$ cat config.mk
export PLATFORM = ihp-sg13g2
export DESIGN_NAME = blockmem_1p_initiator_flat
export DESIGN_NICKNAME = d
export VERILOG_FILES = /design/src/rtl/blockmem_pkg.sv /design/src/rtl/blockmem_1p_initiator_if.sv /design/src/rtl/blockmem_rsp_fifo.sv /design/src/rtl/blockmem_1p_initiator.sv /design/src/flat_wrapper.sv
export SDC_FILE = /design/constraint.sdc
export NUM_CORES = 1
export LEC_CHECK = 0
export ABC_CLOCK_PERIOD_IN_PS = 1400
export BUFFER_PORTS_ARGS = -buffer_cell sg13g2_buf_2
export CAP_MARGIN = 20
export CORE_ASPECT_RATIO = 0.75
export CORE_MARGIN = 22
export CORE_UTILIZATION = 44
export DETAILED_ROUTE_END_ITERATION = 8
export HOLD_SLACK_MARGIN = 0.03
export PLACE_DENSITY = 0.7
export SLEW_MARGIN = 5
export SYNTH_ARGS = -nofsm -noshare
export SYNTH_HDL_FRONTEND = slang
export SYNTH_SLANG_ARGS = --single-unit
$ cat constraint.sdc
create_clock -name clk -period 1.4 [get_ports clk]
set_clock_uncertainty 0.15 [all_clocks]
set_input_delay 0.35 -clock clk [delete_from_list [all_inputs] [get_ports clk]]
set_output_delay 0.35 -clock clk [all_outputs]
set_load 0.01 [all_outputs]
$ cat src/rtl/blockmem_pkg.sv
// Shared definitions for the blockmem front-ends and wrappers: width helpers
// and the response kind carried alongside read data.
package blockmem_pkg;

  function automatic int pad_width(input int data_width);
    return (data_width + 7) & ~7;
  endfunction

  function automatic int we_width(input int padded_width, input int bw_enable);
    return (((padded_width - 1) / 8) * bw_enable) + 1;
  endfunction

  typedef enum logic {
    RSP_READ  = 1'b0,
    RSP_WRITE = 1'b1
  } rsp_kind_e;

endpackage

$ cat src/rtl/blockmem_1p_initiator_if.sv
// Request/response stream plus the single memory port it drives. The master
// side is the requester together with the memory instance behind the port.
interface blockmem_1p_initiator_if #(
  parameter int G_DATAWIDTH = 32,
  parameter int G_ADDRWIDTH = 10,
  parameter int G_WEWIDTH   = 1
);
  logic                   req_valid;
  logic                   req_ready;
  logic                   req_write;
  logic [G_ADDRWIDTH-1:0] req_addr;
  logic [G_DATAWIDTH-1:0] req_wdata;
  logic [G_WEWIDTH-1:0]   req_wstrb;
  logic                   rsp_valid;
  logic                   rsp_ready;
  logic                   rsp_write;
  logic [G_DATAWIDTH-1:0] rsp_rdata;
  logic                   ena;
  logic [G_WEWIDTH-1:0]   wea;
  logic [G_ADDRWIDTH-1:0] addra;
  logic [G_DATAWIDTH-1:0] dina;
  logic [G_DATAWIDTH-1:0] douta;

  modport master (
    output req_valid, req_write, req_addr, req_wdata, req_wstrb, rsp_ready, douta,
    input  req_ready, rsp_valid, rsp_write, rsp_rdata, ena, wea, addra, dina
  );

  modport slave (
    input  req_valid, req_write, req_addr, req_wdata, req_wstrb, rsp_ready, douta,
    output req_ready, rsp_valid, rsp_write, rsp_rdata, ena, wea, addra, dina
  );
endinterface

$ cat src/rtl/blockmem_rsp_fifo.sv
// Small synchronous FIFO built as a shift register so the head entry is
// always a flop output. Pushes into a full FIFO without a pop are dropped.
module blockmem_rsp_fifo #(
  parameter int G_DEPTH = 3,
  parameter int G_WIDTH = 33
) (
  input  logic               clk,
  input  logic               rst,
  input  logic               push,
  input  logic [G_WIDTH-1:0] push_data,
  input  logic               pop,
  output logic               empty,
  output logic [G_WIDTH-1:0] head
);
  localparam int C_CNTW = $clog2(G_DEPTH + 1);

  logic [G_WIDTH-1:0] entries     [G_DEPTH];
  logic [G_WIDTH-1:0] entries_nxt [G_DEPTH];
  logic [C_CNTW-1:0]  count;
  logic [C_CNTW-1:0]  count_nxt;
  logic               do_push;
  logic               do_pop;

  assign do_pop  = pop & (count != '0);
  assign do_push = push & ((count != C_CNTW'(G_DEPTH)) | do_pop);

  // NOTE: every variable gets a default before any branch, so no latch is
  // inferred; blocking assignments here build the next state in order (shift,
  // then insert at the post-pop fill level).
  always_comb begin
    entries_nxt = entries;
    count_nxt   = count;
    if (do_pop) begin
      for (int i = 0; i < G_DEPTH - 1; i++) entries_nxt[i] = entries[i+1];
      count_nxt = count - C_CNTW'(1);
    end
    if (do_push) begin
      for (int i = 0; i < G_DEPTH; i++) begin
        if (C_CNTW'(i) == count_nxt) entries_nxt[i] = push_data;
      end
      count_nxt = count_nxt + C_CNTW'(1);
    end
  end

  // NOTE: the storage is reset too; at this depth it is a handful of flops and
  // it guarantees the head reads as zero straight out of reset.
  always_ff @(posedge clk) begin
    if (rst) begin
      count <= '0;
      for (int i = 0; i < G_DEPTH; i++) entries[i] <= '0;
    end else begin
      count   <= count_nxt;
      entries <= entries_nxt;
    end
  end

  assign empty = (count == '0);
  assign head  = entries[0];

endmodule

$ cat src/rtl/blockmem_1p_initiator.sv
// Valid/ready front-end for one blockmem port: drives the memory straight from
// accepted requests and returns in-order responses, credit-limited to the FIFO.
module blockmem_1p_initiator
  import blockmem_pkg::*;
#(
  parameter int G_DATAWIDTH = 32,
  parameter int G_MEMDEPTH  = 1024,
  parameter int G_BWENABLE  = 0,
  parameter int G_RDLATENCY = 1,
  parameter int G_ADDRWIDTH = $clog2(G_MEMDEPTH),
  parameter int G_PADWIDTH  = pad_width(G_DATAWIDTH),
  parameter int G_WEWIDTH   = we_width(G_PADWIDTH, G_BWENABLE)
) (
  input logic                    clk,
  input logic                    rst,
  blockmem_1p_initiator_if.slave bus
);
  localparam int C_DEPTH = G_RDLATENCY + 2;
  localparam int C_CREDW = $clog2(C_DEPTH + 1);

  typedef struct packed {
    rsp_kind_e              kind;
    logic [G_DATAWIDTH-1:0] rdata;
  } rsp_entry_t;

  logic [C_CREDW-1:0]     credits;
  logic                   accept;
  logic                   pop;
  logic [G_RDLATENCY-1:0] tag_valid;
  logic [G_RDLATENCY-1:0] tag_write;
  logic                   fifo_empty;
  rsp_entry_t             push_entry;
  rsp_entry_t             head_entry;

  assign bus.req_ready = ~rst & (credits != '0);
  assign accept        = bus.req_valid & bus.req_ready;
  assign pop           = bus.rsp_valid & bus.rsp_ready;

  assign bus.ena   = accept;
  assign bus.wea   = (accept & bus.req_write) ? bus.req_wstrb : '0;
  assign bus.addra = bus.req_addr;
  assign bus.dina  = bus.req_wdata;

  // A credit is a reserved FIFO slot: taken at accept, returned at pop, so a
  // read is never issued unless its data has somewhere to land.
  always_ff @(posedge clk) begin
    if (rst) begin
      credits   <= C_CREDW'(C_DEPTH);
      tag_valid <= '0;
      tag_write <= '0;
    end else begin
      if (accept && !pop) credits <= credits - C_CREDW'(1);
      else if (pop && !accept) credits <= credits + C_CREDW'(1);
      tag_valid[0] <= accept;
      tag_write[0] <= bus.req_write;
      for (int i = 1; i < G_RDLATENCY; i++) begin
        tag_valid[i] <= tag_valid[i-1];
        tag_write[i] <= tag_write[i-1];
      end
    end
  end

  always_comb begin
    push_entry.kind  = rsp_kind_e'(tag_write[G_RDLATENCY-1]);
    push_entry.rdata = tag_write[G_RDLATENCY-1] ? '0 : bus.douta;
  end

  blockmem_rsp_fifo #(
    .G_DEPTH (C_DEPTH),
    .G_WIDTH ($bits(rsp_entry_t))
  ) u_rsp_fifo (
    .clk       (clk),
    .rst       (rst),
    .push      (tag_valid[G_RDLATENCY-1]),
    .push_data (push_entry),
    .pop       (pop),
    .empty     (fifo_empty),
    .head      (head_entry)
  );

  assign bus.rsp_valid = ~fifo_empty;
  assign bus.rsp_write = (head_entry.kind == RSP_WRITE);
  assign bus.rsp_rdata = head_entry.rdata;

endmodule

$ cat src/flat_wrapper.sv
// flat-port wrapper written by rule: the top's interface ports become plain ports
module blockmem_1p_initiator_flat import blockmem_pkg::*;
#(
  parameter int G_DATAWIDTH = 32,
  parameter int G_MEMDEPTH  = 1024,
  parameter int G_BWENABLE  = 0,
  parameter int G_RDLATENCY = 1,
  parameter int G_ADDRWIDTH = $clog2(G_MEMDEPTH),
  parameter int G_PADWIDTH  = pad_width(G_DATAWIDTH),
  parameter int G_WEWIDTH   = we_width(G_PADWIDTH, G_BWENABLE)
)
  (clk, rst, bus_req_valid, bus_req_write, bus_req_addr, bus_req_wdata, bus_req_wstrb, bus_rsp_ready, bus_douta, bus_req_ready, bus_rsp_valid, bus_rsp_write, bus_rsp_rdata, bus_ena, bus_wea, bus_addra, bus_dina);
  blockmem_1p_initiator_if #(.G_DATAWIDTH(G_DATAWIDTH), .G_ADDRWIDTH(G_ADDRWIDTH), .G_WEWIDTH(G_WEWIDTH)) bus_i ();
  input logic clk;
  input logic rst;
  input wire logic [$bits(bus_i.req_valid)-1:0] bus_req_valid;
  input wire logic [$bits(bus_i.req_write)-1:0] bus_req_write;
  input wire logic [$bits(bus_i.req_addr)-1:0] bus_req_addr;
  input wire logic [$bits(bus_i.req_wdata)-1:0] bus_req_wdata;
  input wire logic [$bits(bus_i.req_wstrb)-1:0] bus_req_wstrb;
  input wire logic [$bits(bus_i.rsp_ready)-1:0] bus_rsp_ready;
  input wire logic [$bits(bus_i.douta)-1:0] bus_douta;
  output wire logic [$bits(bus_i.req_ready)-1:0] bus_req_ready;
  output wire logic [$bits(bus_i.rsp_valid)-1:0] bus_rsp_valid;
  output wire logic [$bits(bus_i.rsp_write)-1:0] bus_rsp_write;
  output wire logic [$bits(bus_i.rsp_rdata)-1:0] bus_rsp_rdata;
  output wire logic [$bits(bus_i.ena)-1:0] bus_ena;
  output wire logic [$bits(bus_i.wea)-1:0] bus_wea;
  output wire logic [$bits(bus_i.addra)-1:0] bus_addra;
  output wire logic [$bits(bus_i.dina)-1:0] bus_dina;
  assign bus_i.req_valid = bus_req_valid;
  assign bus_i.req_write = bus_req_write;
  assign bus_i.req_addr = bus_req_addr;
  assign bus_i.req_wdata = bus_req_wdata;
  assign bus_i.req_wstrb = bus_req_wstrb;
  assign bus_i.rsp_ready = bus_rsp_ready;
  assign bus_i.douta = bus_douta;
  assign bus_req_ready = bus_i.req_ready;
  assign bus_rsp_valid = bus_i.rsp_valid;
  assign bus_rsp_write = bus_i.rsp_write;
  assign bus_rsp_rdata = bus_i.rsp_rdata;
  assign bus_ena = bus_i.ena;
  assign bus_wea = bus_i.wea;
  assign bus_addra = bus_i.addra;
  assign bus_dina = bus_i.dina;
  blockmem_1p_initiator #(.G_DATAWIDTH(G_DATAWIDTH), .G_MEMDEPTH(G_MEMDEPTH), .G_BWENABLE(G_BWENABLE), .G_RDLATENCY(G_RDLATENCY), .G_ADDRWIDTH(G_ADDRWIDTH), .G_PADWIDTH(G_PADWIDTH), .G_WEWIDTH(G_WEWIDTH)) u_core (.clk(clk), .rst(rst), .bus(bus_i));
endmodule
$ cat ihp-sg13g2_excerpts/config.mk
# From ihp-sg13g2/config.mk (excerpt)
# The design's config.mk overrides what is set with ?=.
export DONT_USE_CELLS += \
sg13g2_lgcp_1 \
sg13g2_sighold \
sg13g2_slgcp_1 \
sg13g2_dfrbp_2
export IO_PLACER_V ?= Metal2
export IO_PLACER_H ?= Metal3
export MIN_ROUTING_LAYER    ?= Metal2
export MAX_ROUTING_LAYER    ?= Metal5
$ cat ihp-sg13g2_excerpts/tech.lef
# From ihp-sg13g2/lef/sg13g2_tech.lef (excerpt)
LAYER Metal1
  TYPE ROUTING ;
  DIRECTION HORIZONTAL ;
  PITCH 0.42 ;
  WIDTH 0.16 ;
END Metal1
LAYER Metal2
  TYPE ROUTING ;
  DIRECTION VERTICAL ;
  PITCH 0.48 ;
  WIDTH 0.20 ;
END Metal2
LAYER Metal3
  TYPE ROUTING ;
  DIRECTION HORIZONTAL ;
  PITCH 0.42 ;
  WIDTH 0.20 ;
END Metal3
LAYER Metal4
  TYPE ROUTING ;
  DIRECTION VERTICAL ;
  PITCH 0.48 ;
  WIDTH 0.20 ;
END Metal4
LAYER Metal5
  TYPE ROUTING ;
  DIRECTION HORIZONTAL ;
  PITCH 0.42 ;
  WIDTH 0.20 ;
END Metal5
# From ihp-sg13g2/lef/sg13g2_stdcell.lef (excerpt)
SITE CoreSite
  CLASS CORE ;
  SIZE 0.48 BY 3.78 ;
END CoreSite
$ cat ihp-sg13g2_excerpts/setRC.tcl
# From ihp-sg13g2/setRC.tcl (excerpt)
# Resistance in kohm and capacitance in pF, per um of wire. Final timing uses extracted values instead.
set_layer_rc -layer Metal2 -resistance 2.53519E-03 -capacitance 1.69121E-04
set_layer_rc -layer Metal3 -resistance 1.54329E-03 -capacitance 1.82832E-04
set_layer_rc -layer Metal4 -resistance 6.31424E-04 -capacitance 1.66454E-04
set_layer_rc -layer Metal5 -resistance 6.84051E-04 -capacitance 8.57431E-05
set_wire_rc -signal -resistance 2.07259E-03 -capacitance 1.73072E-04
set_wire_rc -clock -resistance 2.48603E-03 -capacitance 1.44812E-04
$ cat ihp-sg13g2_excerpts/cells.lib
/* Excerpt of the cell library that the flow read, with its values unchanged. Cells: for some kinds
   of gate, the type with the most instances after synthesis (run 1). It also covers part of the
   worst setup path after layout (run 1). Delay tables are given for some arcs of that path. The
   other tables are samples, cut to their first index points. Everything else is left out. */
/* ihp-sg13g2/lib/sg13g2_stdcell_typ_1p20V_25C.lib */
library (sg13g2_stdcell_typ_1p20V_25C) {
  delay_model : table_lookup;
  capacitive_load_unit (1,pf);
  leakage_power_unit : "1pW";
  time_unit : "1ns";
  voltage_unit : "1V";
  nom_temperature : 25;
  nom_voltage : 1.2;
  operating_conditions (sg13g2_stdcell_typ_1p20V_25C) {
    process : 1;
    temperature : 25;
    voltage : 1.2;
  }
  lu_table_template (TIMING_DELAY_7x7ds1) {
    variable_1 : input_net_transition;
    variable_2 : total_output_net_capacitance;
  }
  power_lut_template (passive_POWER_7x1ds1) {
    variable_1 : input_transition_time;
  }
  cell (sg13g2_a21oi_1) {
    area : 9.072;
    cell_leakage_power : 114.477;
    pin (Y) {
      direction : "output";
      function : "!((A1*A2)+B1)";
    }
    pin (A1) {
      direction : "input";
      capacitance : 0.00301392;
    }
    pin (A2) {
      direction : "input";
      capacitance : 0.00304949;
    }
    pin (B1) {
      direction : "input";
      capacitance : 0.00287829;
    }
  }
  cell (sg13g2_buf_1) {
    area : 7.2576;
    cell_leakage_power : 110.317;
    pin (X) {
      direction : "output";
      function : "A";
    }
    pin (A) {
      direction : "input";
      capacitance : 0.00226339;
    }
  }
  cell (sg13g2_buf_2) {
    area : 9.072;
    pin (X) {
      direction : "output";
      function : "A";
      timing () {
        related_pin : "A";
        timing_sense : positive_unate;
        timing_type : combinational;
        cell_rise (TIMING_DELAY_7x7ds1) {
          index_1 ("0.0186, 0.0966, 0.174, 0.3294, 0.6408, 1.263, 2.5074");
          index_2 ("0.001, 0.0468, 0.078, 0.1296, 0.216, 0.36, 0.6");
          values ( \
            "0.0560683, 0.126202, 0.169967, 0.241918, 0.362315, 0.562233, 0.895548", \
            "0.0935084, 0.164723, 0.20844, 0.280341, 0.400506, 0.601202, 0.934418", \
            "0.117733, 0.190429, 0.234213, 0.306203, 0.42641, 0.626761, 0.960431", \
            "0.152792, 0.229717, 0.272788, 0.344359, 0.46425, 0.664215, 0.997503", \
            "0.200937, 0.287749, 0.330368, 0.401223, 0.520785, 0.719891, 1.05289", \
            "0.26609, 0.368462, 0.411913, 0.48229, 0.601108, 0.800279, 1.13212", \
            "0.354724, 0.48041, 0.528316, 0.600564, 0.719995, 0.917843, 1.24889" \
          );
        }
      }
    }
    pin (A) {
      direction : "input";
      capacitance : 0.00261926;
    }
  }
  cell (sg13g2_dfrbpq_1) {
    area : 48.9888;
    cell_leakage_power : 510.516;
    pin (Q) {
      direction : "output";
      function : "IQ";
    }
    pin (CLK) {
      direction : "input";
      capacitance : 0.00276968;
      internal_power () {
        rise_power (passive_POWER_7x1ds1) {
          index_1 ("0.0186, 0.0966, 0.174");
          values ( \
            "0.0110468, 0.0106605, 0.0106869" \
          );
        }
      }
    }
    pin (D) {
      direction : "input";
      capacitance : 0.00141962;
    }
    pin (RESET_B) {
      direction : "input";
      capacitance : 0.00508666;
    }
    ff (IQ,IQN) {
      clear : "RESET_B'";
      clocked_on : "CLK";
      next_state : "D";
    }
  }
  cell (sg13g2_dfrbpq_2) {
    area : 50.8032;
    pin (Q) {
      direction : "output";
      function : "IQ";
      timing () {
        related_pin : "CLK";
        timing_sense : non_unate;
        timing_type : rising_edge;
        cell_rise (TIMING_DELAY_7x7ds1) {
          index_1 ("0.0186, 0.0966, 0.174, 0.3294, 0.6408, 1.263, 2.5074");
          index_2 ("0.001, 0.0468, 0.078, 0.1296, 0.216, 0.36, 0.6");
          values ( \
            "0.167479, 0.239245, 0.282804, 0.354412, 0.474129, 0.673521, 1.006", \
            "0.205028, 0.276785, 0.320311, 0.392013, 0.511729, 0.711206, 1.04357", \
            "0.230715, 0.302456, 0.345941, 0.417511, 0.537241, 0.736556, 1.0695", \
            "0.269105, 0.340814, 0.384362, 0.455974, 0.575667, 0.774967, 1.10725", \
            "0.3243, 0.396061, 0.439583, 0.511148, 0.630938, 0.830225, 1.16242", \
            "0.400433, 0.47233, 0.515871, 0.587529, 0.707205, 0.906748, 1.23883", \
            "0.502744, 0.575123, 0.618683, 0.690349, 0.810033, 1.00941, 1.34157" \
          );
        }
      }
    }
    pin (CLK) {
      direction : "input";
      capacitance : 0.00277906;
    }
    pin (D) {
      direction : "input";
      capacitance : 0.00142328;
    }
    pin (RESET_B) {
      direction : "input";
      capacitance : 0.00513072;
    }
    ff (IQ,IQN) {
      clear : "RESET_B'";
      clocked_on : "CLK";
      next_state : "D";
    }
  }
  cell (sg13g2_nand2_1) {
    area : 7.2576;
    cell_leakage_power : 81.2456;
    pin (Y) {
      direction : "output";
      function : "!(A*B)";
    }
    pin (A) {
      direction : "input";
      capacitance : 0.00288593;
    }
    pin (B) {
      direction : "input";
      capacitance : 0.00297812;
    }
  }
  cell (sg13g2_nor2_1) {
    area : 7.2576;
    cell_leakage_power : 82.9235;
    pin (Y) {
      direction : "output";
      function : "!(A+B)";
    }
    pin (A) {
      direction : "input";
      capacitance : 0.00304068;
    }
    pin (B) {
      direction : "input";
      capacitance : 0.00291906;
    }
  }
  cell (sg13g2_nor2_2) {
    area : 10.8864;
    pin (Y) {
      direction : "output";
      function : "!(A+B)";
      timing () {
        related_pin : "A";
        timing_sense : negative_unate;
        timing_type : combinational;
        cell_fall (TIMING_DELAY_7x7ds1) {
          index_1 ("0.0186, 0.0966, 0.174, 0.3294, 0.6408, 1.263, 2.5074");
          index_2 ("0.001, 0.0234, 0.039, 0.0648, 0.108, 0.18, 0.3");
          values ( \
            "0.0236448, 0.0508169, 0.0683908, 0.097183, 0.145152, 0.224997, 0.357875", \
            "0.0488899, 0.091966, 0.11369, 0.145627, 0.195128, 0.275196, 0.407952", \
            "0.0630889, 0.119788, 0.147083, 0.184969, 0.24015, 0.323685, 0.457255", \
            "0.0821447, 0.160538, 0.196736, 0.246165, 0.313683, 0.409898, 0.552432", \
            "0.107761, 0.21851, 0.269656, 0.336558, 0.427792, 0.549322, 0.718819", \
            "0.140389, 0.295625, 0.369342, 0.466302, 0.592059, 0.759088, 0.979223", \
            "0.180284, 0.392225, 0.497334, 0.637543, 0.821696, 1.05597, 1.36156" \
          );
        }
      }
    }
    pin (A) {
      direction : "input";
      capacitance : 0.00580332;
    }
    pin (B) {
      direction : "input";
      capacitance : 0.00560432;
    }
  }
}
---- Yosys cells after proc, flatten, opt, wreduce, memory -nomap -nowiden ----
Index checks and enable logic that the tools add are counted.
Widths: inputs -> output; s select.
cells by class
  div/mod/pow operators ................... 0
  eq/ne operators ......................... 3
  multiplexer cells ....................... 11
  reduce and logical (&&, ||, !) cells .... 10
  bitwise operators ....................... 9
  shift operators ......................... 0
  $add $sub $neg .......................... 4
  order comparisons ....................... 0
  $mul .................................... 0
operators with widths
  operator             count
  $mux 33              3
  $mux 99              1
  $mux 66              1
  $mux 32              1
  $mux 2               4
  $and 1x1->1          6
  $reduce_bool 2->1    3
  $add 2x1->2 const B  2
  $logic_not 2->1      2
  $sub 2x1->2 const B  2
  $eq 1x2->1 const A   1
  $eq 2x2->1 const A   1
  $logic_and 1x1->1    2
  $logic_not 1->1      2
  $ne 2x2->1 const B   1
  $not 1->1            2
  $reduce_and 2->1     1
  $mux 1               1
  $or 1x1->1           1
storage, ports and cells
  RAM bits ................................ 0
  register bits after elaboration ......... 105
  memory bits (read-only) ................. 0
  memories ................................ 0
  logic and storage cells ................. 44
  output and inout port bits .............. 79
  bits in latches ......................... 0
  bits of input ports ..................... 80

---- Longest topological paths before layout ----
Gate-level depths: netlist (run 1).
  depth after elaboration ................. 8
  gate-level depth with buffers ........... 8
  gate-level depth less buffers ........... 4

---- Modules after synthesis ----
A second synthesis (run 1) with hierarchy kept.
unflattened totals
  cell total of the unflattened synthesis .. 681
  area, all modules ....................... 11107.7 um2
modules (own cells, without submodules)
  module                 cells an instance  times used  area an instance (um2)  sequential area each (um2)
  blockmem_rsp_fifo      576                1           10064.4                 4947.9
  blockmem_1p_initiator  105                1           1043.3                  196.0

---- Least setup slack after synthesis (run 1) ----
OpenSTA, ideal clock, no wires.
  path kind ............................... input-to-output
  from .................................... in rst
  to ...................................... out bus_wea
  path slack .............................. 43 ps
  required time ........................... 900 ps
  arrival time ............................ 857 ps
  cell stages on the path ................. 3
  path buffers ............................ 1
  cells stage by stage .................... buf_8 nor3_1 and3_1
between the ends
  longest elaborated chain between the ends .. 5
RTL lines
  what                RTL line                     source
  start: declaration  flat_wrapper.sv:15           input logic rst;
  $not 1->1           blockmem_1p_initiator.sv:35  assign bus.req_ready = ~rst & (credits != '0);
  $and 1x1->1         blockmem_1p_initiator.sv:35
  $and 1x1->1         blockmem_1p_initiator.sv:36  assign accept = bus.req_valid & bus.req_ready;
  via bus_ena         flat_wrapper.sv:27           output wire logic [$bits(bus_i.ena)-1:0] bus_ena;
  $and 1x1->1         blockmem_1p_initiator.sv:40  assign bus.wea = (accept & bus.req_write) ? bus.req_wstrb : '0;
  $mux 1              blockmem_1p_initiator.sv:40
  end: declaration    flat_wrapper.sv:28           output wire logic [$bits(bus_i.wea)-1:0] bus_wea;
The timed path passes the listed nets, and every way through them passes these cells.

---- Final worst setup path (run 1) ----
  from .................................... reg u_core.credits[0]
  to ...................................... out bus_wea
between the ends
  longest elaborated chain between the ends .. 5
RTL lines
  what                      RTL line                     source
  start: declaration        blockmem_1p_initiator.sv:26  logic [C_CREDW-1:0] credits;
  start signal: assignment  blockmem_1p_initiator.sv:48  credits <= C_CREDW'(C_DEPTH);
  start signal: assignment  blockmem_1p_initiator.sv:52  if (accept && !pop) credits <= credits - C_CREDW'(1);
  start signal: assignment  blockmem_1p_initiator.sv:53  else if (pop && !accept) credits <= credits + C_CREDW'(1);
  $reduce_bool 2->1         blockmem_1p_initiator.sv:35
  $and 1x1->1               blockmem_1p_initiator.sv:35
  $and 1x1->1               blockmem_1p_initiator.sv:36
  $and 1x1->1               blockmem_1p_initiator.sv:40
  $mux 1                    blockmem_1p_initiator.sv:40
Every way passes these cells.

---- The excerpt's cells in the synthesized netlist (run 1) ----
instances and area
  cell type                      count  area of all instances (um2)
  dfrbpq_1                       105    5143.8
  nor2_1                         103    747.5
  buf_1                          86     624.2
  nand2_1                        69     500.8
  a21oi_1                        35     317.5
  buf_2                          12     108.9
  nor2_2                         1      10.9
  types not in the excerpt (21)  264    3576.1
  total                          675    11029.7

---- Worst setup path after layout (run 1), arc by arc ----
Extracted parasitics: loads include the wires, and delays are computed at the effective capacitance, not at the whole load.
launch
  path kind ............................... reg-to-output
  launch clock arrival .................... 0.2906 ns
arc by arc
  cell type  pins    transitions  input wire delay (ns)  slew at the input (ns)  output load (pF)  cell delay (ns)
  dfrbpq_2   CLK->Q  rise->rise   0.0000                 0.0289                  0.0143            0.1933
  nor2_2     A->Y    rise->fall   0.0001                 0.0424                  0.0164            0.0533
  nor3_2     C->Y    fall->rise   0.0002                 0.0393                  0.0118            0.1015
  and3_1     B->X    rise->rise   0.0002                 0.1075                  0.0034            0.1413
  buf_2      A->X    rise->rise   0.0000                 0.0345                  0.0150            0.0851
at the end point
  arrival time ............................ 0.8658 ns
  required time ........................... 0.9000 ns
  path slack .............................. 0.0342 ns

==> metrics.cfg, run 1 <==
[floorplanning]
dieArea_um2=41100
core-area_um2=24800
nWellTaps=0
start_util_pct=44.4
die_h_um=181
die_w_um=227
io_pins=159
num_rows=36

[final_layout]
diodes=0
final_area_um2=12900
layout_commonest_cell=tiehi
finish.utilization_pct=51.8
finalNetCount=920
drive_gt1_share_pct=21.4
final_cell_mix=tiehi, nor2_1, dfrbpq_1, buf_2, nand2_1
area_growth_pct=16.7
stdcell_count=845

[power]
p_leak_nw=818
irDropWorstVdd_mv=11.9
p_per_area_nw_per_um2=580
p_total_mw=7.47

[routing]
wl_metal4_um=263
ant_nets=0
drtIter0Drc=148
vias=4594
wl_per_cell_um=24.0
via_per_inst=5.44
first_pass_iters=4
wl_metal2_um=10200
drt-total-wl_um=20300
route.metal3.wl_um=9830
drc=0

[place]
place.gp.congestion=0.503
port_buffers=74
dpl_cell_area_um2=12000
dp_hpwl_um=15900
place_inst=817

[status]
violations=max-fanout violations
status=complete, but fails checks

[synthesis]
synth_seq_cells=105
ys_seq_area_share_pct=46.6
syn_area_um2=11000
synthCells=675
synth_cell_types=28
ys_warn_count=1
synth.avg_cell_area_um2=16.3

[critical_path]
reg2regPathDepth=7
cp.required_ns=0.90
cp_cell_sequence=nor2_2 -> nor3_2 -> and3_1 -> buf_2
r2r-end=u_core.u_rsp_fifo.head[5]
cp.arrival_ns=0.87
r2r_slack_ns=0.08
slowest_stage=dfrbpq_2
crit_type=reg -> out
end_kind=primary output
r2r-start=u_core.u_rsp_fifo.count[0]
cp_num_buf_inv=1
worst_setup_path_start_kind=flop
slowest_delay_ns=0.19
crit_family=simple AND/OR/NAND/NOR gates
cp_max_fo=3

[sta]
rsz0062_at_grt=false
drv_fanout=1
setup_viol=0
fin_crit_sh_pct=97.6
maxSlewViolCount=0
relSlewSlack_pct=86.2
fmax_mhz=732
period_minus_slack_ns=1.37
whs_ns=0.0684
worst_slew_pin_slew_ns=0.347
finalHoldViolations=0

[clock_tree]
cts-buffers-inserted=17
tritoncts=done
clockBufferDepth=2
cts-root-buf=buf_8
clk_pin_slew_ns=0.03
cts.sinks=105
htree_levels=4
insertion_delay_ns=0.29

[global_routing]
grt_pass1_wl_um=32300
grt_max_degree=17
antenna_found_initial=0
grtUsageTotal_pct=6.73
grt-ovfl-total=0
first_global_vias=4960

[hold_path]
min_to=u_core.tag_write
worstHoldStart=bus_req_write
hold_depth=2
hold_path_class=in -> reg

[flow_run]
maxCapViolations=0

==> worst max-delay path by stage <==
| stage | end | start | cells after the start |
|---|---|---|---|
| after floorplan | bus_wea | rst | 3 |
| after global placement | u_core.u_rsp_fifo.entries[17] | bus_rsp_ready | 6 |
| after detailed placement | u_core.u_rsp_fifo.entries[23] | bus_rsp_ready | 6 |
| after CTS | bus_wea | u_core.credits[0] | 4 |
| after global routing | bus_wea | u_core.credits[1] | 4 |
| final | bus_wea | u_core.credits[0] | 4 |
==> cells by family after synthesis <==
kind of cell | count (synthesis) | share of synthesized area [%]
simple gates | 322 | 24.4
buf+inv | 134 | 14.4
flops | 105 | 46.6
compound gates | 74 | 7.80
mux | 36 | 6.28
xor+xnor | 3 | 0.395
other cells | 1 | 0.0658
==> registers in the layout, summed over array words and instances (netlist names) <==
register and count:
u_core.credits 2, u_core.tag_valid 1, u_core.tag_write 1, u_core.u_rsp_fifo.count 2, u_core.u_rsp_fifo.entries 66, u_core.u_rsp_fifo.head 33
==> where the power goes <==
group / switching (mW) / internal (mW)
logic: 0.325 / 0.312
registers: 0.0434 / 4.19
clock network: 0.871 / 1.73
total: 1.24 / 6.23
==> worst reg2reg max path, stage delays in order (launching register included) <==
cell and delay [ns]:
dfrbpq_2 0.23, o21ai_1 0.18, buf_4 0.18, buf_1 0.09, buf_2 0.11, mux2_1 0.17
nor2_1 0.06, nor3_1 0.05
==> metrics by stage <==
step | TNS (ns) | setup slack, ns
global placement | -0.534 | -0.0373
detailed placement | -1.29 | -0.0525
CTS | -0.000490 | -0.000490
global route | 0 | 0.0000968
finish | 0 | 0.0342
floorplan | 0 | 0.0434
==> cells in the mapped netlist <==
| cell | n | area [µm²] |
|---|---|---|
| dfrbpq_1 | 105 | 5140 |
| nor2_1 | 103 | 748 |
| buf_1 | 86 | 624 |
| nand2_1 | 69 | 501 |
| nor3_1 | 59 | 535 |
| nor2b_1 | 36 | 327 |
| a21oi_1 | 35 | 318 |
| and2_1 | 35 | 318 |
| a221oi_1 | 33 | 479 |
| buf_8 | 24 | 566 |
| mux2_2 | 22 | 439 |
| mux2_1 | 14 | 254 |
| buf_2 | 12 | 109 |
| nor3_2 | 10 | 163 |
| buf_4 | 7 | 102 |
| buf_16 | 4 | 181 |
| nand2b_1 | 4 | 36.3 |
| o21ai_1 | 3 | 27.2 |
| xnor2_1 | 3 | 43.5 |
| a21o_1 | 2 | 25.4 |
| and3_1 | 2 | 25.4 |
| a22oi_1 | 1 | 10.8 |
| and2_2 | 1 | 10.9 |
| inv_1 | 1 | 5.44 |
| nand3_1 | 1 | 9.07 |
| nor2_2 | 1 | 10.9 |
| or2_2 | 1 | 10.9 |
| tiehi | 1 | 7.26 |
==> cell type report <==
type	count	area [µm²]
Fill cell	1433	12000
Sequential cell	105	5150
Multi-Input combinational cell	435	4300
Timing Repair Buffer	175	1860
Tie cell	105	762
Clock buffer	17	749
Clock inverter	7	38.1
Inverter	1	5.44
==> metal layers <==
| layer | part of all wire (%) | GRT usage, % | up-vias |
|---|---|---|---|
| Metal4 | 1.3 | 0.128 | 3 |
| Metal2 | 50 | 15.1 | 2042 |
| Metal5 | 0.059 | 0 | - |
| Metal1 | - | - | 2498 |
| Metal3 | 48 | 12.0 | 51 |
==> what timing repair did <==
action	in CTS	in global routing
resized for setup	5	1
endpoints found under the setup margin	7	49
hold buffers	0	0
gates cloned	0	0
pin swaps	2	4
setup buffers	0	4
Power figures use the tool's default switching activity.
==> run 2, diff against run 1 <==
--- a/config.mk
+++ b/config.mk
@@ -5,6 +5,7 @@
 export SDC_FILE = /design/constraint.sdc
 export NUM_CORES = 1
 export LEC_CHECK = 0
+export ABC_AREA = 1
 export ABC_CLOCK_PERIOD_IN_PS = 1400
 export BUFFER_PORTS_ARGS = -buffer_cell sg13g2_buf_2
 export CAP_MARGIN = 20
@@ -13,7 +14,7 @@
 export CORE_UTILIZATION = 44
 export DETAILED_ROUTE_END_ITERATION = 8
 export HOLD_SLACK_MARGIN = 0.03
-export PLACE_DENSITY = 0.7
+export PLACE_DENSITY = 0.69
 export SLEW_MARGIN = 5
 export SYNTH_ARGS = -nofsm -noshare
 export SYNTH_HDL_FRONTEND = slang
==> run 2 against run 1 <==
Against the previous run: the flow still finishes with violations (max-fanout violations); synthesized cell count increased by 16%; clock power about the same; critical path depth unchanged; sequential share of layout area decreased by 2.7 points; routed wire length increased by 6.9%; clock-buffer cell count unchanged.
==> metrics.cfg, run 2 <==
[synthesis]
synth_most_common_cell=nor2b_1
synth_top_cell_by_area=dfrbpq_1
ys_warn_count=1  ; unchanged
synth_seq_cells=105  ; unchanged
ys.flop_type=dfrbpq_1
syn_area_um2=11600  ; +5.5%
synth_cell_types=25  ; -11%
synth.avg_cell_area_um2=14.9  ; -8.8%
synthTopCellsByArea=dfrbpq_1, nor2b_1, buf_1
ys_top_cells_by_count=nor2b_1, dfrbpq_1, buf_1, nand2_1, nor2_1
synth_top_area_share_pct=44.2  ; -2.4 points
synthCells=781  ; +16%
ys_seq_area_share_pct=44.2  ; -2.4 points

[power]
irDropWorstVdd_mv=13.8  ; +17%
p_leak_nw=853  ; +4.3%
p_per_area_nw_per_um2=536  ; -7.7%

[clock_tree]
ctsHoldBuffers=0  ; unchanged
htree_levels=4  ; unchanged
clk_pin_slew_ns=0.03  ; about the same
tritoncts=done
cts-buffers-inserted=17  ; unchanged
cts.sinks=105  ; unchanged
clockBufferDepth=2  ; unchanged
insertion_delay_ns=0.30  ; about the same
cts-root-buf=buf_8

[final_layout]
diodes=0  ; unchanged
final_cell_mix=nor2b_1, tiehi, dfrbpq_1, buf_2, nand2_1
stdcell_count=956  ; +13%
area_growth_pct=18.4
drive_gt1_share_pct=29.1  ; +7.7 points
largest_register_ffs=66  ; unchanged
layout_commonest_cell=nor2b_1
nFillCells=1534  ; +7.0%
final_area_um2=13800  ; +7.1%
largest_register=u_core.u_rsp_fifo.entries
seqCellArea_um2=5150  ; about the same
finalNetCount=1031  ; +12%
multi_input_area_um2=5050  ; +18%

[sta]
whs_ns=0.0705  ; +0.00205 ns
period_minus_slack_ns=1.31  ; -0.0522 ns
maxSlewViolCount=0  ; unchanged
drv_fanout=1  ; unchanged
relSlewSlack_pct=90.5  ; +4.3 points
fmax_mhz=761  ; +4.0%
fin_tns_setup_ns=0  ; unchanged
setup_ws_ns=0.0864  ; +0.0522 ns
setup_viol=0  ; unchanged
finalHoldViolations=0  ; unchanged
fin_crit_sh_pct=93.8  ; -3.7 points
rsz0062_at_grt=false
worst_slew_pin_slew_ns=0.239  ; -0.107 ns

[critical_path]
crit_end=bus_wea
cp.required_ns=0.90  ; about the same
cp_max_fo=2  ; -1
cp.arrival_ns=0.81  ; -0.06 ns
r2r-end=u_core.u_rsp_fifo.entries[39]
worst_setup_path_start_kind=flop
r2r_slack_ns=0.12  ; +0.04 ns
crit_type=reg -> out
end_kind=primary output
cp-startpoint=u_core.credits[0]
reg2regPathDepth=8  ; +1
r2r-start=u_core.u_rsp_fifo.count[0]

[floorplanning]
start_util_pct=44.3  ; -0.095 points
dieArea_um2=42900  ; +4.3%
die_h_um=185  ; +2.1%
nWellTaps=0  ; unchanged
die_w_um=232  ; +2.2%
num_rows=37  ; +2.8%
core-area_um2=26200  ; +5.8%
io_pins=159  ; unchanged

[routing]
wl_metal4_um=367  ; +40%
ant_nets=0  ; unchanged
wl_metal2_um=10500  ; +3.6%
route.metal3.wl_um=10800  ; +9.7%
wl_per_cell_um=22.7  ; -5.5%
via_per_inst=5.32  ; -2.1%
drtIter0Drc=207  ; +40%
drt-total-wl_um=21700  ; +6.9%
first_pass_iters=4  ; unchanged
drc=0  ; unchanged
vias=5086  ; +11%

[place]
dpl_cell_area_um2=13000  ; +7.7%
port_buffers=74  ; unchanged
place.gp.congestion=0.509  ; +1.2%
post-place-ws_ns=-0.0601  ; -0.00761 ns
place_inst=929  ; +14%
dp_hpwl_um=17000  ; +6.9%

[global_routing]
grt_pass1_wl_um=34200  ; +5.8%
grt_max_degree=17  ; unchanged
grtUsageTotal_pct=6.93  ; +0.20 points
first_global_vias=5489  ; +11%
grt-ovfl-total=0  ; unchanged
antenna_found_initial=0  ; unchanged

[status]
status=complete, but fails checks
violations=max-fanout violations

[hold_path]
hold_path_class=in -> reg
hold_depth=2  ; unchanged

[flow_run]
maxCapViolations=0  ; unchanged

run 2: cell count changes after synthesis, moves of 30 or more:
| cell | change |
|---|---|
| nand3_1 | +36 |
| o21ai_1 | +31 |
| and2_1 | -35 |
| nand2_2 | +37 |
| a21oi_2 | +30 |
| a221oi_1 | -33 |
| nor2b_1 | +70 |
run 2: layout make-up:
type,instances,area share [%]
Sequential cell,105,37.4
Inverter,13,0.751
Clock inverter,7,0.277
Multi-Input combinational cell,529,36.7
Timing Repair Buffer,180,14.0
Tie cell,105,5.53
Clock buffer,17,5.44
run 2: report_power, final:
group	internal (mW)	total, mW	switching (mW)
Clock	1.73	2.62	0.890
Sequential	4.16	4.19	0.0333
Combinational	0.255	0.573	0.318
run 2: cells by family after synthesis:
family / count (synthesis) / share of synthesized area (%)
flops: 105 / 44.2
xor+xnor: 1 / 0.125
simple gates: 428 / 34.1
other cells: 1 / 0.0624
buf+inv: 146 / 12.3
compound gates: 100 / 9.20
run 2: worst min-delay path by stage:
| stage | startpoint | end | slack [ns] |
|---|---|---|---|
| floorplan | u_core.u_rsp_fifo.head[0] | u_core.u_rsp_fifo.head[0] | 0.13 |
| global placement | u_core.u_rsp_fifo.head[11] | u_core.u_rsp_fifo.head[11] | 0.14 |
| detailed placement | u_core.u_rsp_fifo.head[19] | u_core.u_rsp_fifo.head[19] | 0.14 |
| CTS | bus_req_write | u_core.tag_write | 0.05 |
| global route | bus_req_write | u_core.tag_write | 0.05 |
| finish | bus_req_write | u_core.tag_write | 0.07 |
run 2: layer usage:
layer	share of wire (%)	vias to the layer above	GRT usage, %
Metal5	0	-	0
Metal4	1.7	0	0.0314
Metal3	50	76	12.7
Metal2	49	2243	15.3
Metal1	-	2767	-
run 2: through the flow:
stage	utilization [%]	power, mW
global placement	49.4	4.80
finish	52.5	7.38
floorplan	-	4.65
detailed placement	49.4	4.80
global route	52.5	7.61
CTS	52.5	7.44
run 2: timing repair:
action	in CTS	in global routing
resized for setup	4	0
setup buffers	2	1
endpoints found under the hold margin	0	0
pin swaps	2	3
setup endpoints to repair	2	2
run 2: critical path, stage by stage, from the launching register on:
cell	delay (ns)
dfrbpq_2	0.19
nor2_2	0.04
nor3_2	0.08
and3_1	0.12
buf_2	0.08
==> run 3, diff against run 2 <==
--- a/config.mk
+++ b/config.mk
@@ -6,7 +6,7 @@
 export NUM_CORES = 1
 export LEC_CHECK = 0
 export ABC_AREA = 1
-export ABC_CLOCK_PERIOD_IN_PS = 1400
+export ABC_CLOCK_PERIOD_IN_PS = 1600
 export BUFFER_PORTS_ARGS = -buffer_cell sg13g2_buf_2
 export CAP_MARGIN = 20
 export CORE_ASPECT_RATIO = 0.75
==> constraint.sdc (replaced) <==
create_clock -name clk -period 1.6 [get_ports clk]
set_clock_uncertainty 0.15 [all_clocks]
set_input_delay 0.4 -clock clk [delete_from_list [all_inputs] [get_ports clk]]
set_output_delay 0.4 -clock clk [all_outputs]
set_load 0.01 [all_outputs]
==> run 3 against run 2 <==
Against the previous run: the run still ends with max-fanout violations unresolved; power is 13% lower; sequential power is 12% lower; sequential share of layout area is 0.98 points higher; critical path depth stayed put; final cell count is 0.84% lower; routed wire length is 0.46% lower; non-clock buffer count is 8 lower; design area is 2.6% lower; critical path type unchanged; critical endpoint is now bus_ena; largest power group unchanged.
==> metrics.cfg, run 3 (synthesized netlist as in run 2, its figures left out) <==
[status]
status=complete, but fails checks
violations=max-fanout violations

[clock_tree]
cts-buffers-inserted=17  ; unchanged
insertion_delay_ns=0.30  ; about the same
clockBufferDepth=2  ; unchanged
post-cts-setup-buffers=0  ; -2
htree_levels=4  ; unchanged
clk_pin_slew_ns=0.03  ; about the same
tritoncts=done
post_cts_resized=0  ; -4
ctsHoldBuffers=0  ; unchanged
cts-root-buf=buf_8
cts.sinks=105  ; unchanged

[hold_path]
worstHoldStart=bus_req_write
hold_depth=2  ; unchanged
hold_path_class=in -> reg
min_to=u_core.tag_write

[sta]
drv_fanout=1  ; unchanged
whs_ns=0.118  ; +0.0479 ns
period_minus_slack_ns=1.47
fmax_mhz=681
fin_crit_sh_pct=91.7
maxSlewViolCount=0  ; unchanged
relSlewSlack_pct=90.3  ; -0.17 points
finalHoldViolations=0  ; unchanged
rsz0062_at_grt=false
setup_viol=0  ; unchanged
worst_slew_pin_slew_ns=0.243  ; +0.00420 ns
fin_tns_setup_ns=0  ; unchanged

[critical_path]
cp_max_fo=4  ; +2
r2r-start=u_core.u_rsp_fifo.count[0]
cp.arrival_ns=0.92  ; +0.11 ns
cp.required_ns=1.05  ; +0.15 ns
end_kind=primary output
r2r-end=u_core.u_rsp_fifo.entries[49]
reg2regPathDepth=9  ; +1
crit_type=reg -> out
r2r_slack_ns=0.27  ; +0.15 ns
worst_setup_path_start_kind=flop

[flow_run]
maxCapViolations=0  ; unchanged

[routing]
drt-total-wl_um=21600  ; -0.46%
ant_nets=0  ; unchanged
vias=5019  ; -1.3%
via_per_inst=5.29  ; -0.48%
drc=0  ; unchanged
wl_per_cell_um=22.8  ; +0.38%
first_pass_iters=4  ; unchanged
drtIter0Drc=193  ; -6.8%

[place]
place.gp.congestion=0.510  ; +0.24%
dp_hpwl_um=17000  ; about the same
port_buffers=74  ; unchanged

[global_routing]
grt_max_degree=17  ; unchanged
grtUsageTotal_pct=6.96  ; +0.034 points
grt-ovfl-total=0  ; unchanged
grt_pass1_wl_um=34300  ; +0.25%
first_global_vias=5485  ; -0.073%
antenna_found_initial=0  ; unchanged

[floorplanning]
dieArea_um2=42900  ; unchanged
die_w_um=232  ; unchanged
core-area_um2=26200  ; unchanged
start_util_pct=44.3  ; unchanged
num_rows=37  ; unchanged
die_h_um=185  ; unchanged
nWellTaps=0  ; unchanged
io_pins=159  ; unchanged

[final_layout]
largest_register_ffs=66  ; unchanged
largest_register=u_core.u_rsp_fifo.entries
area_growth_pct=15.3
seqCellArea_um2=5140  ; about the same
final_cell_mix=nor2b_1, dfrbpq_1, tiehi, buf_2
finish.utilization_pct=51.1  ; -1.4 points
nFillCells=1557  ; +1.5%
diodes=0  ; unchanged
layout_commonest_cell=nor2b_1
multi_input_area_um2=5050  ; about the same
finalNetCount=1023  ; -0.78%
drive_gt1_share_pct=25.9  ; -3.1 points

[power]
p_per_area_nw_per_um2=480  ; -10%
irDropWorstVdd_mv=22.5  ; +63%
p_leak_nw=867  ; +1.6%

run 3: changes by cell type in the layout (fill, tap and decap cells not counted), sizes merged:
cell  delta
buf      -8
run 3: final cells by class:
type	instances	area share [%]
Clock buffer	17	5.58
Sequential cell	105	38.3
Inverter	13	0.771
Tie cell	105	5.68
Multi-Input combinational cell	529	37.6
Timing Repair Buffer	172	11.7
Clock inverter	7	0.284
run 3: metal layers:
metal	track usage, %	routed length, µm	up-vias
Metal5	0	0	-
Metal4	0.0314	241	0
Metal3	12.2	10500	50
Metal2	16.0	10800	2222
Metal1	-	-	2747
run 3: metrics by stage:
stage,cell area (µm²),total power [mW],setup WS [ns],instances
2_1_floorplan,12400,4.07,0.248,885
3_3_place_gp,12600,4.18,0.0783,924
3_5_place_dp,12600,4.19,0.0517,924
4_1_cts,13400,6.49,0.102,948
5_1_grt,13400,6.65,0.0169,948
6_report,13400,6.44,0.133,948
run 3: power by group:
part	switching [mW]	internal [mW]
combinational	0.274	0.206
sequential	0.0324	3.64
clock	0.779	1.51
run 3: worst max path at each step:
stage / startpoint / endpoint / slack [ns]
2_1_floorplan: rst / bus_wea / 0.25
3_3_place_gp: bus_rsp_ready / u_core.u_rsp_fifo.head[15] / 0.08
3_5_place_dp: bus_rsp_ready / u_core.u_rsp_fifo.entries[64] / 0.05
4_1_cts: u_core.credits[0] / bus_ena / 0.10
5_1_grt: u_core.credits[1] / bus_ena / 0.02
6_report: u_core.credits[0] / bus_ena / 0.13
run 3: critical path, stage by stage, from the launching register on:
cell	delay [ns]
dfrbpq_1	0.21
nor2_1	0.08
nor3_2	0.10
buf_1	0.13
buf_2	0.10
